The PDK used here is IHP SG13G2 with a modified .lib file: the timing, capacitance and power values were changed, while the .lef, .gds and wire RC files are unchanged. All results below are for the modified .lib, and differ from what the original PDK gives.

--- src/rtl/flag_pwm_pkg.sv ---
// Shared definitions for the flag-driven PWM blocks.
//   breath_state_e : 2-bit breathing FSM encoding (UP=0, DOWN=1, HOLD_HI=2, HOLD_LO=3)
//   clog2_w()      : bits needed to hold values 0..value-1 (minimum 1); shared with the divider
package flag_pwm_pkg;

    typedef enum logic [1:0] {
        ST_UP      = 2'd0,
        ST_DOWN    = 2'd1,
        ST_HOLD_HI = 2'd2,
        ST_HOLD_LO = 2'd3
    } breath_state_e;

    // ceil(log2(value)), never less than 1 so a counter always has a bit
    function automatic int unsigned clog2_w(input int unsigned value);
        int unsigned w;
        w = 1;
        while ((64'd1 << w) < 64'(value)) begin
            w = w + 1;
        end
        return w;
    endfunction

endpackage

--- src/rtl/pwm_tick_counter.sv ---
// PWM period tick counter.
//   sys_clk    in   system clock
//   sys_rst_n  in   asynchronous active-low reset
//   tick       in   count enable (one step per high cycle)
//   tick_cnt   out  position inside the PWM period, 0..PERIOD-1 (registered)
//   wrap_c     out  combinational: this tick ends the period
//   period_end out  registered one-cycle pulse following each wrap
module pwm_tick_counter
    import flag_pwm_pkg::*;
#(
    parameter int unsigned PERIOD = 16,
    localparam int unsigned CNT_W = clog2_w(PERIOD)
) (
    input  logic             sys_clk,
    input  logic             sys_rst_n,
    input  logic             tick,
    output logic [CNT_W-1:0] tick_cnt,
    output logic             wrap_c,
    output logic             period_end
);

    localparam logic [CNT_W-1:0] CNT_LAST = CNT_W'(PERIOD - 1);

    assign wrap_c = tick && (tick_cnt == CNT_LAST);

    // Period position and end-of-period pulse
    always_ff @(posedge sys_clk or negedge sys_rst_n) begin
        if (!sys_rst_n) begin
            tick_cnt   <= '0;
            period_end <= 1'b0;
        end else begin
            period_end <= wrap_c;
            if (tick) begin
                tick_cnt <= wrap_c ? '0 : tick_cnt + CNT_W'(1);
            end
        end
    end

endmodule

--- src/rtl/flag_breathing_pwm.sv ---
// Breathing PWM driven by the divider's one-cycle flag pulse.
// Duty ramps 0 -> PERIOD -> 0, one step per completed PWM period.
// Optional macro BREATH_HOLD_EN: dwell HOLD_PERIODS periods at peak and trough.
//   sys_clk    in   system clock
//   sys_rst_n  in   asynchronous active-low reset
//   cnt_flag   in   tick enable from the flag divider
//   run_en     in   1 = run; 0 = freeze all state and force pwm_out low
//   pwm_out    out  registered PWM output
//   duty       out  current duty, 0..PERIOD
//   dir_down   out  1 while ramping down or holding high
//   period_end out  one-cycle pulse per completed PWM period
module flag_breathing_pwm
    import flag_pwm_pkg::*;
#(
    parameter int unsigned PERIOD       = 16,
    parameter int unsigned HOLD_PERIODS = 4,
    localparam int unsigned DUTY_W = clog2_w(PERIOD + 1)
) (
    input  logic              sys_clk,
    input  logic              sys_rst_n,
    input  logic              cnt_flag,
    input  logic              run_en,
    output logic              pwm_out,
    output logic [DUTY_W-1:0] duty,
    output logic              dir_down,
    output logic              period_end
);

    localparam int unsigned       CNT_W    = clog2_w(PERIOD);
    localparam logic [DUTY_W-1:0] DUTY_MAX = DUTY_W'(PERIOD);
    localparam logic [DUTY_W-1:0] DUTY_TOP = DUTY_W'(PERIOD - 1);
    localparam logic [DUTY_W-1:0] DUTY_ONE = DUTY_W'(1);

    // Elaboration-time parameter sanity
    if (PERIOD < 2) begin : g_bad_period
        $error("flag_breathing_pwm: PERIOD must be >= 2");
    end
    if (HOLD_PERIODS < 1) begin : g_bad_hold
        $error("flag_breathing_pwm: HOLD_PERIODS must be >= 1");
    end

    logic             tick_c;
    logic             wrap_c;
    logic [CNT_W-1:0] tick_cnt;

    breath_state_e     state_q;
    breath_state_e     state_d;
    logic [DUTY_W-1:0] duty_d;
    logic              pwm_d;
    logic              dir_down_d;

`ifdef BREATH_HOLD_EN
    localparam int unsigned       HOLD_W    = clog2_w(HOLD_PERIODS);
    localparam logic [HOLD_W-1:0] HOLD_LAST = HOLD_W'(HOLD_PERIODS - 1);

    logic [HOLD_W-1:0] hold_cnt_q;
    logic [HOLD_W-1:0] hold_cnt_d;
`endif

    // run_en gates the tick, which freezes the counter, FSM and duty together
    assign tick_c = cnt_flag & run_en;

    pwm_tick_counter #(
        .PERIOD (PERIOD)
    ) u_tick_counter (
        .sys_clk    (sys_clk),
        .sys_rst_n  (sys_rst_n),
        .tick       (tick_c),
        .tick_cnt   (tick_cnt),
        .wrap_c     (wrap_c),
        .period_end (period_end)
    );

    // State, duty and registered outputs
    always_ff @(posedge sys_clk or negedge sys_rst_n) begin
        if (!sys_rst_n) begin
            state_q    <= ST_UP;
            duty       <= '0;
            pwm_out    <= 1'b0;
            dir_down   <= 1'b0;
`ifdef BREATH_HOLD_EN
            hold_cnt_q <= '0;
`endif
        end else begin
            state_q    <= state_d;
            duty       <= duty_d;
            pwm_out    <= pwm_d;
            dir_down   <= dir_down_d;
`ifdef BREATH_HOLD_EN
            hold_cnt_q <= hold_cnt_d;
`endif
        end
    end

    // Breathing FSM: steps only on a period wrap so each period sees one duty
    always_comb begin
        state_d    = state_q;
        duty_d     = duty;
`ifdef BREATH_HOLD_EN
        hold_cnt_d = hold_cnt_q;
`endif

        if (wrap_c) begin
            case (state_q)
                ST_UP: begin
                    if (duty < DUTY_TOP) begin
                        duty_d = duty + DUTY_ONE;
                    end else begin
                        duty_d = DUTY_MAX;
`ifdef BREATH_HOLD_EN
                        state_d    = ST_HOLD_HI;
                        hold_cnt_d = '0;
`else
                        state_d = ST_DOWN;
`endif
                    end
                end
                ST_DOWN: begin
                    if (duty > DUTY_ONE) begin
                        duty_d = duty - DUTY_ONE;
                    end else begin
                        duty_d = '0;
`ifdef BREATH_HOLD_EN
                        state_d    = ST_HOLD_LO;
                        hold_cnt_d = '0;
`else
                        state_d = ST_UP;
`endif
                    end
                end
`ifdef BREATH_HOLD_EN
                ST_HOLD_HI: begin
                    if (hold_cnt_q == HOLD_LAST) begin
                        state_d    = ST_DOWN;
                        hold_cnt_d = '0;
                    end else begin
                        hold_cnt_d = hold_cnt_q + HOLD_W'(1);
                    end
                end
                ST_HOLD_LO: begin
                    if (hold_cnt_q == HOLD_LAST) begin
                        state_d    = ST_UP;
                        hold_cnt_d = '0;
                    end else begin
                        hold_cnt_d = hold_cnt_q + HOLD_W'(1);
                    end
                end
`endif
                default: begin
                    state_d = ST_UP;
                end
            endcase
        end

        // Compare uses the pre-edge count and duty: one clock of latency
        pwm_d      = run_en && (DUTY_W'(tick_cnt) < duty);
        dir_down_d = (state_d == ST_DOWN) || (state_d == ST_HOLD_HI);
    end

endmodule
--- config.mk ---
export PLATFORM = ihp-sg13g2
export DESIGN_NAME = flag_breathing_pwm
export DESIGN_NICKNAME = d
export VERILOG_FILES = /design/src/rtl/flag_pwm_pkg.sv /design/src/rtl/pwm_tick_counter.sv /design/src/rtl/flag_breathing_pwm.sv
export SDC_FILE = /design/constraint.sdc
export NUM_CORES = 1
export LEC_CHECK = 0
export BUFFER_PORTS_ARGS = -buffer_cell sg13g2_buf_1
export CORE_AREA = 20 20 87 90
export DETAILED_ROUTE_END_ITERATION = 10
export DIE_AREA = 0 0 107 110
export LIB_FILES = /design/modified/sg13g2_stdcell_typ_1p20V_25C.lib
export PLACE_DENSITY = 0.55
export SLEW_MARGIN = 20
export SYNTH_ARGS = -nofsm -noshare
export SYNTH_HDL_FRONTEND = slang
export SYNTH_HIERARCHICAL = 1
export SYNTH_SLANG_ARGS = --single-unit
export TNS_END_PERCENT = 100
--- constraint.sdc ---
create_clock -name sys_clk -period 2.3 [get_ports sys_clk]
set_clock_uncertainty 0.15 [all_clocks]
set_input_delay 0.46 -clock sys_clk [delete_from_list [all_inputs] [get_ports sys_clk]]
set_output_delay 0.46 -clock sys_clk [all_outputs]
set_load 0.01 [all_outputs]
--- ihp-sg13g2_excerpts/config.mk ---
# Some lines of ihp-sg13g2/config.mk
# A value set with ?= is a default, which the design's own settings replace.
export DONT_USE_CELLS += \
sg13g2_lgcp_1 \
sg13g2_sighold \
sg13g2_slgcp_1 \
sg13g2_dfrbp_2
export CORE_MARGIN ?= 17.5
export PLACE_DENSITY ?= 0.65
export MIN_ROUTING_LAYER    ?= Metal2
export MAX_ROUTING_LAYER    ?= Metal5
--- ihp-sg13g2_excerpts/tech.lef ---
# Some lines of ihp-sg13g2/lef/sg13g2_tech.lef
LAYER Metal1
  TYPE ROUTING ;
  DIRECTION HORIZONTAL ;
  PITCH 0.42 ;
  WIDTH 0.16 ;
END Metal1
LAYER Metal2
  TYPE ROUTING ;
  DIRECTION VERTICAL ;
  PITCH 0.48 ;
  WIDTH 0.20 ;
END Metal2
LAYER Metal3
  TYPE ROUTING ;
  DIRECTION HORIZONTAL ;
  PITCH 0.42 ;
  WIDTH 0.20 ;
END Metal3
LAYER Metal4
  TYPE ROUTING ;
  DIRECTION VERTICAL ;
  PITCH 0.48 ;
  WIDTH 0.20 ;
END Metal4
LAYER Metal5
  TYPE ROUTING ;
  DIRECTION HORIZONTAL ;
  PITCH 0.42 ;
  WIDTH 0.20 ;
END Metal5
# Some lines of ihp-sg13g2/lef/sg13g2_stdcell.lef
SITE CoreSite
  CLASS CORE ;
  SIZE 0.48 BY 3.78 ;
END CoreSite
--- ihp-sg13g2_excerpts/setRC.tcl ---
# Some lines of ihp-sg13g2/setRC.tcl
# Resistance in kohm and capacitance in pF, per um of wire. Final timing uses extracted values instead.
set_layer_rc -layer Metal2 -resistance 2.53519E-03 -capacitance 1.69121E-04
set_layer_rc -layer Metal3 -resistance 1.54329E-03 -capacitance 1.82832E-04
set_layer_rc -layer Metal4 -resistance 6.31424E-04 -capacitance 1.66454E-04
set_layer_rc -layer Metal5 -resistance 6.84051E-04 -capacitance 8.57431E-05
set_wire_rc -signal -resistance 2.07259E-03 -capacitance 1.73072E-04
set_wire_rc -clock -resistance 2.48603E-03 -capacitance 1.44812E-04
--- ihp-sg13g2_excerpts/modified/cells.lib ---
/* modified .lib: these are not the original PDK's values */
/* An excerpt, not the whole library; the values are the modified ones that the flow read. Cells:
   for some kinds of gate, the type with the most total area after synthesis (run 1). Some cells of
   the worst setup path after synthesis (run 1) are included. Some of that path's arcs have their
   delay table, with only the index points near the path's slews and loads. Of an arc's conditions,
   only those that set its delay on the path are kept. Further tables are examples, with their first
   few index points only. Everything else is left out. */
/* /design/modified/sg13g2_stdcell_typ_1p20V_25C.lib (modified) */
library (sg13g2_stdcell_typ_1p20V_25C) {
  delay_model : table_lookup;
  capacitive_load_unit (1,pf);
  leakage_power_unit : "1pW";
  time_unit : "1ns";
  voltage_unit : "1V";
  nom_voltage : 1.2;
  power_lut_template (POWER_7x7ds1) {
    variable_1 : input_transition_time;
    variable_2 : total_output_net_capacitance;
  }
  lu_table_template (TIMING_DELAY_7x7ds1) {
    variable_1 : input_net_transition;
    variable_2 : total_output_net_capacitance;
  }
  power_lut_template (passive_POWER_7x1ds1) {
    variable_1 : input_transition_time;
  }
  cell (sg13g2_a21oi_1) {
    area : 9.072;
    cell_leakage_power : 88.1473;
    pin (Y) {
      direction : "output";
      function : "!((A1*A2)+B1)";
      timing () {
        related_pin : "A2";
        timing_sense : negative_unate;
        timing_type : combinational;
        cell_rise (TIMING_DELAY_7x7ds1) {
          index_1 ("0.0186, 0.0966");
          index_2 ("0.001, 0.0234, 0.039");
          values ( \
            "0.0703302, 0.238657, 0.354301", \
            "0.106399, 0.281135, 0.39696" \
          );
        }
      }
      timing () {
        related_pin : "B1";
        timing_sense : negative_unate;
        timing_type : combinational;
        when : "(A1 * !A2)";
        cell_fall (TIMING_DELAY_7x7ds1) {
          index_1 ("0.0186, 0.0966");
          index_2 ("0.001, 0.0234");
          values ( \
            "0.0284942, 0.095172", \
            "0.0563821, 0.154269" \
          );
        }
      }
    }
    pin (A1) {
      direction : "input";
      capacitance : 0.00343587;
      rise_capacitance : 0.00340395;
      fall_capacitance : 0.00346779;
    }
    pin (A2) {
      direction : "input";
      capacitance : 0.00347642;
      rise_capacitance : 0.00352923;
      fall_capacitance : 0.0034236;
    }
    pin (B1) {
      direction : "input";
      capacitance : 0.00328125;
      rise_capacitance : 0.00336163;
      fall_capacitance : 0.00320088;
    }
  }
  cell (sg13g2_and2_1) {
    area : 9.072;
    cell_leakage_power : 108.712;
    pin (X) {
      direction : "output";
      function : "(A*B)";
      timing () {
        related_pin : "B";
        timing_sense : positive_unate;
        timing_type : combinational;
        cell_rise (TIMING_DELAY_7x7ds1) {
          index_1 ("0.0186, 0.0966");
          index_2 ("0.001, 0.0234, 0.039");
          values ( \
            "0.0659039, 0.129928, 0.170466", \
            "0.0946573, 0.159415, 0.200006" \
          );
        }
      }
    }
    pin (A) {
      direction : "input";
      capacitance : 0.00312735;
      rise_capacitance : 0.00312958;
      fall_capacitance : 0.00312511;
    }
    pin (B) {
      direction : "input";
      capacitance : 0.00311943;
      rise_capacitance : 0.00318508;
      fall_capacitance : 0.00305377;
    }
  }
  cell (sg13g2_buf_8) {
    area : 23.5872;
    cell_leakage_power : 436.395;
    pin (X) {
      direction : "output";
      function : "A";
      timing () {
        related_pin : "A";
        timing_sense : positive_unate;
        timing_type : combinational;
        cell_rise (TIMING_DELAY_7x7ds1) {
          index_1 ("0.0186, 0.0966, 0.174");
          index_2 ("0.001, 0.1872, 0.312");
          values ( \
            "0.045255, 0.104256, 0.139788", \
            "0.0758796, 0.135833, 0.171245", \
            "0.0958036, 0.157347, 0.192683" \
          );
        }
      }
    }
    pin (A) {
      direction : "input";
      capacitance : 0.00822315;
      rise_capacitance : 0.0083605;
      fall_capacitance : 0.00808581;
    }
  }
  cell (sg13g2_dfrbpq_1) {
    area : 48.9888;
    cell_leakage_power : 566.673;
    pin (Q) {
      direction : "output";
      function : "IQ";
      timing () {
        related_pin : "CLK";
        timing_sense : non_unate;
        timing_type : rising_edge;
        cell_rise (TIMING_DELAY_7x7ds1) {
          index_1 ("0.0186, 0.0966");
          index_2 ("0.001, 0.0234");
          values ( \
            "0.134428, 0.190538", \
            "0.166739, 0.223344" \
          );
        }
      }
    }
    pin (CLK) {
      direction : "input";
      capacitance : 0.00307434;
      rise_capacitance : 0.00329598;
      fall_capacitance : 0.00281577;
      internal_power () {
        rise_power (passive_POWER_7x1ds1) {
          index_1 ("0.0186, 0.0966");
          values ( \
            "0.00905838, 0.00874161" \
          );
        }
      }
    }
    pin (D) {
      direction : "input";
      capacitance : 0.00157578;
      rise_capacitance : 0.00156458;
      fall_capacitance : 0.00158699;
    }
    pin (RESET_B) {
      direction : "input";
      capacitance : 0.00564619;
      rise_capacitance : 0.00565721;
      fall_capacitance : 0.005637;
    }
    ff (IQ,IQN) {
      clear : "RESET_B'";
      clocked_on : "CLK";
      next_state : "D";
    }
  }
  cell (sg13g2_inv_1) {
    area : 5.4432;
    cell_leakage_power : 55.4428;
    pin (Y) {
      direction : "output";
      function : "!(A)";
      timing () {
        related_pin : "A";
        timing_sense : negative_unate;
        timing_type : combinational;
        cell_rise (TIMING_DELAY_7x7ds1) {
          index_1 ("0.0186, 0.0966");
          index_2 ("0.001, 0.0234");
          values ( \
            "0.0195365, 0.0806521", \
            "0.0378417, 0.12101" \
          );
        }
      }
    }
    pin (A) {
      direction : "input";
      capacitance : 0.00341227;
      rise_capacitance : 0.00347385;
      fall_capacitance : 0.00335069;
    }
  }
  cell (sg13g2_mux2_2) {
    area : 19.9584;
    cell_leakage_power : 216.504;
    pin (X) {
      direction : "output";
      function : "(!S*A0)+(S*A1)";
      timing () {
        related_pin : "A0";
        timing_sense : positive_unate;
        timing_type : combinational;
        cell_rise (TIMING_DELAY_7x7ds1) {
          index_1 ("0.0186, 0.0966");
          index_2 ("0.001, 0.0468, 0.078");
          values ( \
            "0.113414, 0.21138, 0.267087", \
            "0.160888, 0.259418, 0.315033" \
          );
        }
      }
    }
    pin (A0) {
      direction : "input";
      capacitance : 0.00365915;
      rise_capacitance : 0.00371125;
      fall_capacitance : 0.00360703;
    }
    pin (A1) {
      direction : "input";
      capacitance : 0.00379536;
      rise_capacitance : 0.00384764;
      fall_capacitance : 0.00374307;
    }
    pin (S) {
      direction : "input";
      capacitance : 0.00665568;
      rise_capacitance : 0.00671695;
      fall_capacitance : 0.00659439;
    }
  }
  cell (sg13g2_nand3_1) {
    area : 9.072;
    cell_leakage_power : 115.084;
    pin (Y) {
      direction : "output";
      function : "!(A*B*C)";
      timing () {
        related_pin : "B";
        timing_sense : negative_unate;
        timing_type : combinational;
        cell_fall (TIMING_DELAY_7x7ds1) {
          index_1 ("0.0186, 0.0966, 0.174, 0.3294");
          index_2 ("0.001, 0.0234, 0.039");
          values ( \
            "0.0650441, 0.230144, 0.343606", \
            "0.0967471, 0.272139, 0.386173", \
            "0.117653, 0.310625, 0.42665", \
            "0.145841, 0.376403, 0.501436" \
          );
        }
      }
      internal_power () {
        related_pin : "C";
        rise_power (POWER_7x7ds1) {
          index_1 ("0.0186, 0.0966, 0.174");
          index_2 ("0.001, 0.0234, 0.039");
          values ( \
            "0.00188598, 0.00189554, 0.00186377", \
            "0.00171573, 0.00180998, 0.00180533", \
            "0.00176375, 0.00176475, 0.00179024" \
          );
        }
      }
    }
    pin (A) {
      direction : "input";
      capacitance : 0.00264939;
      rise_capacitance : 0.00268248;
      fall_capacitance : 0.0026163;
    }
    pin (B) {
      direction : "input";
      capacitance : 0.00276873;
      rise_capacitance : 0.00286572;
      fall_capacitance : 0.00267174;
    }
    pin (C) {
      direction : "input";
      capacitance : 0.00274084;
      rise_capacitance : 0.00285223;
      fall_capacitance : 0.00262944;
    }
  }
  cell (sg13g2_nor2_1) {
    area : 7.2576;
    cell_leakage_power : 51.4126;
    pin (Y) {
      direction : "output";
      function : "!(A+B)";
      timing () {
        related_pin : "A";
        timing_sense : negative_unate;
        timing_type : combinational;
        cell_rise (TIMING_DELAY_7x7ds1) {
          index_1 ("0.0186, 0.0966, 0.174");
          index_2 ("0.001, 0.0234");
          values ( \
            "0.060405, 0.249", \
            "0.0944793, 0.293818", \
            "0.112994, 0.332922" \
          );
        }
      }
    }
    pin (A) {
      direction : "input";
      capacitance : 0.00316231;
      rise_capacitance : 0.00313267;
      fall_capacitance : 0.00319195;
    }
    pin (B) {
      direction : "input";
      capacitance : 0.00303582;
      rise_capacitance : 0.00311248;
      fall_capacitance : 0.00295915;
    }
  }
  cell (sg13g2_nor2b_2) {
    area : 12.7008;
    pin (Y) {
      direction : "output";
      function : "!(A+!B_N)";
      timing () {
        related_pin : "B_N";
        timing_sense : positive_unate;
        timing_type : combinational;
        cell_rise (TIMING_DELAY_7x7ds1) {
          index_1 ("0.0966, 0.174, 0.3294, 0.6408");
          index_2 ("0.001, 0.0468");
          values ( \
            "0.167881, 0.363063", \
            "0.204235, 0.400559", \
            "0.25761, 0.456237", \
            "0.331464, 0.536571" \
          );
        }
      }
    }
    pin (A) {
      direction : "input";
      capacitance : 0.00589852;
      rise_capacitance : 0.0060611;
      fall_capacitance : 0.00573594;
    }
    pin (B_N) {
      direction : "input";
      capacitance : 0.00278769;
      rise_capacitance : 0.00283402;
      fall_capacitance : 0.00274136;
    }
  }
  cell (sg13g2_o21ai_1) {
    area : 9.072;
    cell_leakage_power : 154.501;
    pin (Y) {
      direction : "output";
      function : "!((A1+A2)*B1)";
      timing () {
        related_pin : "A1";
        timing_sense : negative_unate;
        timing_type : combinational;
        cell_rise (TIMING_DELAY_7x7ds1) {
          index_1 ("0.0186, 0.0966, 0.174");
          index_2 ("0.001, 0.0234, 0.039");
          values ( \
            "0.0955833, 0.319787, 0.473307", \
            "0.136348, 0.366126, 0.520051", \
            "0.162854, 0.405784, 0.560273" \
          );
        }
      }
      internal_power () {
        related_pin : "B1";
        rise_power (POWER_7x7ds1) {
          index_1 ("0.0186, 0.0966");
          index_2 ("0.001, 0.0234");
          values ( \
            "0.00176066, 0.00229458", \
            "0.00160122, 0.0020492" \
          );
        }
      }
    }
    pin (A1) {
      direction : "input";
      capacitance : 0.00394471;
      rise_capacitance : 0.00405309;
      fall_capacitance : 0.00383634;
    }
    pin (A2) {
      direction : "input";
      capacitance : 0.0039085;
      rise_capacitance : 0.00412722;
      fall_capacitance : 0.00368978;
    }
    pin (B1) {
      direction : "input";
      capacitance : 0.00375527;
      rise_capacitance : 0.00386056;
      fall_capacitance : 0.00364998;
    }
  }
  cell (sg13g2_or2_1) {
    area : 9.072;
    cell_leakage_power : 76.9797;
    pin (X) {
      direction : "output";
      function : "(A+B)";
      timing () {
        related_pin : "A";
        timing_sense : positive_unate;
        timing_type : combinational;
        cell_rise (TIMING_DELAY_7x7ds1) {
          index_1 ("0.0186, 0.0966, 0.174");
          index_2 ("0.001, 0.0234");
          values ( \
            "0.0496027, 0.10766", \
            "0.0823068, 0.140825", \
            "0.103397, 0.16268" \
          );
        }
      }
    }
    pin (A) {
      direction : "input";
      capacitance : 0.0021725;
      rise_capacitance : 0.00216418;
      fall_capacitance : 0.00218081;
    }
    pin (B) {
      direction : "input";
      capacitance : 0.00202147;
      rise_capacitance : 0.00206708;
      fall_capacitance : 0.00197584;
    }
  }
  cell (sg13g2_xnor2_1) {
    area : 14.5152;
    cell_leakage_power : 122.703;
    pin (Y) {
      direction : "output";
      function : "!(A^B)";
      timing () {
        related_pin : "A";
        timing_sense : non_unate;
        timing_type : combinational;
        cell_rise (TIMING_DELAY_7x7ds1) {
          index_1 ("0.0186, 0.0966");
          index_2 ("0.001, 0.0234, 0.039");
          values ( \
            "0.0478686, 0.164045, 0.243185", \
            "0.0721053, 0.192353, 0.271814" \
          );
        }
      }
    }
    pin (A) {
      direction : "input";
      capacitance : 0.00505961;
      rise_capacitance : 0.00508948;
      fall_capacitance : 0.00502974;
    }
    pin (B) {
      direction : "input";
      capacitance : 0.00457948;
      rise_capacitance : 0.00459865;
      fall_capacitance : 0.00456031;
    }
  }
}
(results with the modified .lib)
# ---- The excerpt's cells in the synthesized netlist (run 1)
# cell_type n total_area_um2
set synth_cells_by_type {}
lappend synth_cells_by_type {dfrbpq_1 14 685.8}
lappend synth_cells_by_type {nand3_1 10 90.7}
lappend synth_cells_by_type {o21ai_1 9 81.6}
lappend synth_cells_by_type {nor2_1 7 50.8}
lappend synth_cells_by_type {buf_8 2 47.2}
lappend synth_cells_by_type {a21oi_1 5 45.4}
lappend synth_cells_by_type {xnor2_1 3 43.5}
lappend synth_cells_by_type {inv_1 6 32.7}
lappend synth_cells_by_type {nor2b_2 2 25.4}
lappend synth_cells_by_type {mux2_2 1 20.0}
lappend synth_cells_by_type {and2_1 2 18.1}
lappend synth_cells_by_type {or2_1 2 18.1}
lappend synth_cells_by_type {{types not in the excerpt (17)} 29 322.8}
lappend synth_cells_by_type {{all cells} 92 1482.2}

# ---- Slew, load and delay along the worst setup path after synthesis (run 1)
# Ideal clock, no wire load.
dict set report synth_path_start {
  kind {input -> register}
  input_arrival_ns 0.4600
}
# cell_type arc edge_in_out input_slew_ns load_cap_pF arc_delay_ns
set synth_path_arcs {}
lappend synth_path_arcs {and2_1 {B -> X} {rise -> rise} 0.0000 0.0133 0.0941}
lappend synth_path_arcs {nand3_1 {B -> Y} {rise -> fall} 0.0613 0.0078 0.1339}
lappend synth_path_arcs {nor2_1 {A -> Y} {fall -> rise} 0.1139 0.0229 0.2978}
lappend synth_path_arcs {nor2b_2 {B_N -> Y} {rise -> rise} 0.2967 0.0164 0.3129}
lappend synth_path_arcs {nand3_1 {B -> Y} {rise -> fall} 0.1299 0.0034 0.1255}
lappend synth_path_arcs {a21oi_1 {A2 -> Y} {fall -> rise} 0.0806 0.0034 0.1173}
lappend synth_path_arcs {a21oi_1 {B1 -> Y} {rise -> fall} 0.0842 0.0016 0.0544}
dict set report synth_capture {
  arrival_time_ns 1.5960
  required_time_ns 2.0388
  slack_ns 0.4429
}

(results with the modified .lib)
==> impl_metrics.py, run 1 <==
metrics = {
    "routing": {
        "metal4_wirelength_um": 53,
        "drc_errors": 0,
        "wl_metal2_um": 1458,
        "postRouteWirelength_um": 2580,
        "drtPass1Iterations": 4,
        "wl_per_cell_um": 23.67,
        "dr.first_iter.drc_count": 58,
        "ant_nets": 0,
        "viasPerCell": 6.303,
        "via_count": 687,
        "wl_metal3_um": 1068,
    },
    "timing": {
        "fin_tns_setup_ns": 0,
        "tightest_slew_ns": 0.2107,
        "rsz0062_at_grt": "false",
        "drv_slew": 0,
        "period_needed_ns": 1.751,
        "finalHoldViolations": 0,
        "finalSetupViolations": 0,
        "setup_ws_ns": 0.5486,
        "slew_headroom_pct": 91.60,
        "hold_ws_ns": 0.1267,
        "drv_fanout": 0,
        "max_freq_mhz": 571.0,
        "min_period_over_period_pct": 76.15,
    },
    "layout": {
        "finalNetCount": 115,
        "synthToLayoutAreaGrowth_pct": 6.487,
        "final_common_cell": "buf_1",
        "antennaDiodeCount": 0,
        "fin_util_pct": 36.82,
        "drive_above_1_share_pct": 9.174,
        "final_cell_mix": "buf_1 (16), dfrbpq_1 (14), nand3_1 (10), o21ai_1 (9), nor2_1 (7)",
        "nFillCells": 282,
    },
    "yosys": {
        "ys_types": 29,
        "synth-seq-cells": 14,
        "postSynthCellCount": 92,
        "syn_nets": 96,
        "yosysWarningCount": 4,
        "avgSynthCellArea_um2": 16.11,
        "netlist_area_mm2": 0.001482,
        "yosysSeqAreaShare_pct": 46.27,
    },
    "worst_setup_path": {
        "start_kind": "input pin",
        "r2r_setup_slack_ns": 0.82,
        "r2r-start": "u_tick_counter/tick_cnt[1]$_DFFE_PN0P_",
        "crit_type": "input pin to register",
        "cp_max_fo": 6,
        "critical_path.startpoint": "run_en",
        "critPathRequiredTime_ns": 2.18,
        "crit_slowest_cell": "nand2b_1",
        "cpPeakStageDelay_ns": 0.21,
        "endpoint": "duty[0]$_DFFE_PN0P_",
        "reg2regPathDepth": 7,
        "arrival_ns": 1.63,
        "rr_endpoint": "duty[0]$_DFFE_PN0P_",
        "crit_path_end_kind": "register",
        "crit_chain": "buf_1, and2_1, nand3_1, nor2_1, buf_1, nand2b_1, nor2_1, o21ai_1, o21ai_1",
    },
    "placement": {
        "io_buffers": 11,
        "routabilityCongestion": 0.4677,
        "dp_hpwl_um": 1983,
        "dp_slack_ns": 0.3846,
    },
    "cts": {
        "cts-root-buf": "buf_2",
        "cts_setup_buffers": 0,
        "numCtsBuffers": 3,
        "cts_tree": "done",
        "htreeDepth": 1,
        "cts_resized": 0,
        "clkLatencyLatePin_ns": 0.15,
        "cts.sinks": 14,
        "path_clk_slew_ns": 0.07,
        "hold_buffers": 0,
        "clk_path_buf_depth": 2,
    },
    "power": {
        "ir_drop_mv": 2.791,
        "power.leakage_nw": 141.1,
        "powerDensity_mw_per_mm2": 456.7,
    },
    "grt": {
        "overflow": 0,
        "antenna_found_initial": 0,
        "grt_max_degree": 9,
        "grt_pass1_vias": 709,
        "grt_use_total_pct": 3.254,
        "grt_pass1_wl_um": 4226,
    },
    "status": {
        "outcome": "finished clean",
    },
    "die": {
        "tapCellCount": 0,
        "core-area_mm2": 0.004287,
        "io_pins": 12,
        "rows": 17,
        "die-area_mm2": 0.01177,
        "start_util_pct": 34.57,
        "fp.dieW_um": 107,
        "die_y_um": 110,
    },
    "flow_run": {
        "drv_cap": 0,
    },
    "hold_path": {
        "hold_path_class": "register to register",
    },
}
## power breakdown
group | total (mW) | internal (mW) | switching, mW
clock network | 0.0742 | 0.0212 | 0.0529
logic | 0.230 | 0.102 | 0.128
registers | 0.416 | 0.356 | 0.0606
total | 0.721 | 0.479 | 0.242
## sequential cells by signal, indices dropped and copies added (netlist names)
register and cells:
dir_down 1, duty 5, pwm_out 1, state_q 2
u_tick_counter/period_end 1, u_tick_counter/tick_cnt 4
## per-stage QoR
step / total power, mW / instances / area (um^2)
floorplan: 0.5869 / 92 / 1482
global placement: 0.6568 / 106 / 1551
detailed placement: 0.6554 / 106 / 1551
CTS: 0.7285 / 109 / 1579
global route: 0.7733 / 109 / 1579
finish: 0.7209 / 109 / 1579
## Yosys cell counts
library cell  count  area (um^2)
xnor2_1           3        43.55
inv_1             6        32.66
buf_8             2        47.17
a21oi_1           5        45.36
nand2b_2          1        14.52
a221oi_1          1        14.52
nand3b_1          1        12.70
mux2_2            1        19.96
nand4_1           1        10.89
xor2_1            1        14.52
or2_1             2        18.14
mux2_1            1        18.14
nand2_1           5        36.29
nor2_1            7        50.80
or2_2             1        10.89
nor2b_2           2        25.40
nor2b_1           1        9.072
and3_1            1        12.70
nand2b_1          3        27.22
nor3_1            3        27.22
a22oi_1           4        43.39
and2_1            2        18.14
or3_2             1        14.52
nor3_2            1        16.33
or4_1             1        14.52
o21ai_1           9        81.65
a21o_1            2        25.40
nand3_1          10        90.72
dfrbpq_1         14        685.8
## cell families after synthesis
family,count (synthesis),share of synthesized area (%)
xor gates and xnor gates,4,3.917
and+or+nand+nor,43,27.67
AOI/OAI and AO/OA,21,14.19
buffers and inverters,8,5.386
DFF,14,46.27
muxes,2,2.571
## how the worst min path moves through the flow
stage | cells after the start | start | slack, ns | endpoint
6_report | 1 | u_tick_counter/tick_cnt[0]$_DFFE_PN0P_ | 0.13 | u_tick_counter/tick_cnt[0]$_DFFE_PN0P_
5_1_grt | 1 | u_tick_counter/tick_cnt[3]$_DFFE_PN0P_ | 0.14 | u_tick_counter/tick_cnt[3]$_DFFE_PN0P_
4_1_cts | 1 | u_tick_counter/tick_cnt[3]$_DFFE_PN0P_ | 0.13 | u_tick_counter/tick_cnt[3]$_DFFE_PN0P_
3_5_place_dp | 1 | u_tick_counter/tick_cnt[0]$_DFFE_PN0P_ | 0.11 | u_tick_counter/tick_cnt[0]$_DFFE_PN0P_
3_3_place_gp | 1 | u_tick_counter/tick_cnt[3]$_DFFE_PN0P_ | 0.11 | u_tick_counter/tick_cnt[3]$_DFFE_PN0P_
2_1_floorplan | 1 | u_tick_counter/tick_cnt[0]$_DFFE_PN0P_ | 0.09 | u_tick_counter/tick_cnt[0]$_DFFE_PN0P_
## critical path, delay by kind of cell
family,cells,cell delay [ns]
simple gates,5,0.79
buf+inv,2,0.19
compound gates,2,0.19
## area by class of cell
class / count / area (um^2) / area share (%)
flip-flops and latches: 14 / 685.8 / 43.45
clock buffers: 3 / 27.22 / 1.724
inverters: 6 / 32.66 / 2.069
repair buffers: 16 / 116.1 / 7.356
multi-input cells: 70 / 716.7 / 45.40
## layer usage
metal   track usage (%)  up-vias  share of wire, %
Metal1                -      368                 -
Metal2            8.467      302                57
Metal5                0        -                 0
Metal4                0        0               2.1
Metal3            4.904       17                41
Power figures use the tool's default switching activity.
==> run 2, diff against run 1 <==
Settings changed: PLACE_DENSITY 0.55 to 0.56.
Clock period 2.3 ns to 1.6 ns, I/O delays scaled along.
(results with the modified .lib)
==> run 2 against run 1 <==
Cell count grew 2.8%; sequential power grew 46%; utilization grew 0.72 points; final area grew 2.0%; clock-buffer cell count is the same; clock power grew 40%; combinational power grew 45%; setup slack lost 0.41 ns; sequential share of layout area shrank 0.83 points; wire length grew 1.2%; register-to-register slack lost 0.62 ns; non-clock buffer count grew 3; critical path type unchanged; largest power group unchanged.
==> impl_metrics.py, run 2 (same netlist as run 1, synthesis figures left out) <==
metrics = {
    "hold_path": {
        "min_path_cells": 1,
        "min_from": "u_tick_counter/tick_cnt[3]$_DFFE_PN0P_",
        "hold_path_class": "register to register",
        "min_to": "u_tick_counter/tick_cnt[3]$_DFFE_PN0P_",
    },
    "die": {
        "rows": 17,
        "fp.dieW_um": 107,
        "core-area_mm2": 0.004287,
        "die_y_um": 110,
        "io_pins": 12,
        "die-area_mm2": 0.01177,
        "tapCellCount": 0,
        "start_util_pct": 34.57,
    },
    "power": {
        "powerDensity_mw_per_mm2": 649.8,
        "power_mw": 1.046,
        "p_sw_uw": 356.0,
        "power_frac_comb_pct": 31.9,
        "sequentialPowerShare_pct": 58.2,
        "ir_drop_mv": 2.995,
        "power.leakage_nw": 138.3,
        "p_clk_share_pct": 10.0,
        "cellInternalPower_uw": 689.6,
        "switching_share_pct": 34.04,
    },
    "timing": {
        "tightest_slew_ns": 0.2314,
        "drv_fanout": 0,
        "rsz0062_at_grt": "false",
        "drv_slew": 0,
        "finalSetupViolations": 0,
        "finalHoldViolations": 0,
        "period_needed_ns": 1.463,
        "setup_ws_ns": 0.1375,
        "max_freq_mhz": 683.8,
        "slew_headroom_pct": 90.77,
        "min_period_over_period_pct": 91.41,
    },
    "layout": {
        "final_cell_mix": "buf_1 (19), dfrbpq_1 (14), nand3_1 (10), o21ai_1 (9)",
        "fin_util_pct": 37.54,
        "synthToLayoutAreaGrowth_pct": 8.568,
        "final_common_cell": "buf_1",
        "top_register": "duty",
        "drive_above_1_share_pct": 10.71,
        "nFillCells": 292,
        "antennaDiodeCount": 0,
        "largest_reg_flops": 5,
        "design_area_mm2": 0.001609,
        "top_regs": "duty (5), u_tick_counter/tick_cnt (4), state_q (2)",
        "finalNetCount": 118,
    },
    "worst_setup_path": {
        "r2r_setup_slack_ns": 0.20,
        "critPathRequiredTime_ns": 1.47,
        "arrival_ns": 1.34,
        "reg2regPathDepth": 6,
        "start_kind": "input pin",
        "crit_type": "input pin to register",
        "r2r-start": "u_tick_counter/tick_cnt[1]$_DFFE_PN0P_",
        "cp_max_fo": 3,
        "rr_endpoint": "duty[2]$_DFFE_PN0P_",
        "crit_path_end_kind": "register",
    },
    "cts": {
        "clkLatencyLatePin_ns": 0.14,
        "cts.sinks": 14,
        "numCtsBuffers": 3,
        "path_clk_slew_ns": 0.06,
        "htreeDepth": 1,
        "cts_tree": "done",
        "hold_buffers": 0,
        "cts-root-buf": "buf_2",
        "clk_path_buf_depth": 2,
    },
    "routing": {
        "via_count": 704,
        "viasPerCell": 6.286,
        "ant_nets": 0,
        "postRouteWirelength_um": 2612,
        "wl_metal3_um": 1198,
        "drtPass1Iterations": 4,
        "drc_errors": 0,
        "metal4_wirelength_um": 56,
        "dr.first_iter.drc_count": 28,
        "wl_per_cell_um": 23.32,
        "wl_metal2_um": 1357,
    },
    "placement": {
        "dp_slack_ns": -0.03187,
        "dp_hpwl_um": 2096,
        "io_buffers": 11,
        "dpl_cell_area_mm2": 0.001577,
        "routabilityCongestion": 0.4837,
    },
    "grt": {
        "grt_pass1_vias": 736,
        "grt_use_total_pct": 3.325,
        "grt_max_degree": 9,
        "antenna_found_initial": 0,
        "overflow": 0,
        "grt_pass1_wl_um": 4341,
    },
    "flow_run": {
        "drv_cap": 0,
    },
    "status": {
        "outcome": "finished clean",
    },
}
## run 2: cell types whose count changed in the layout (fill, tap and decap cells not counted), sizes merged
cell	previous run	this run
buf	19	22
## run 2: layer usage
metal	up-vias	share of wire, %	track usage (%)
Metal5	-	0	0
Metal1	375	-	-
Metal3	12	46	5.478
Metal4	0	2.1	0
Metal2	317	52	8.066
## run 2: power by group through the flow
stage	clock (mW)	sequential, mW	combinational (mW)
after floorplan	0	0.606	0.240
after global placement	0	0.612	0.332
after detailed placement	0	0.618	0.333
after CTS	0.109	0.608	0.337
after global routing	0.120	0.620	0.376
final	0.104	0.608	0.333
## run 2: final cells by class
type,count,area [um^2],area share [%]
multi-input combinational,70,725.8,45.10
sequential,14,685.8,42.62
timing repair buffer,19,137.9,8.568
clock buffer,3,27.22,1.691
inverter,6,32.66,2.029
## run 2: worst max path at each step
stage,endpoint,depth (start not counted),start,slack (ns)
final,duty[2]$_DFFE_PN0P_,8,run_en,0.14
after global routing,duty[4]$_DFFE_PN0P_,8,run_en,0.04
after CTS,duty[0]$_DFFE_PN0P_,9,run_en,0.12
after detailed placement,duty[0]$_DFFE_PN0P_,9,run_en,-0.03
after global placement,duty[3]$_DFFE_PN0P_,8,run_en,0.04
after floorplan,duty[4]$_DFFE_PN0P_,7,run_en,0.003
## run 2: critical path: stages
cell and delay [ns]:
buf_1 0.05, and2_1 0.09, nand3_1 0.16, nor2_2 0.13
nor2b_2 0.23, buf_1 0.11, o21ai_1 0.09, a22oi_1 0.15
## run 2: repair_timing
action | CTS | global route
resized for setup | 0 | 1
setup buffers | 0 | 0
endpoints found under the setup margin | 0 | 1
## run 2: through the flow
step	hold slack [ns]	TNS [ns]	std cells
after floorplan	0.08850	0	92
after global placement	0.1080	0	109
after detailed placement	0.1080	-0.05974	109
after CTS	0.1248	0	112
after global routing	0.1380	0	112
final	0.1187	0	112
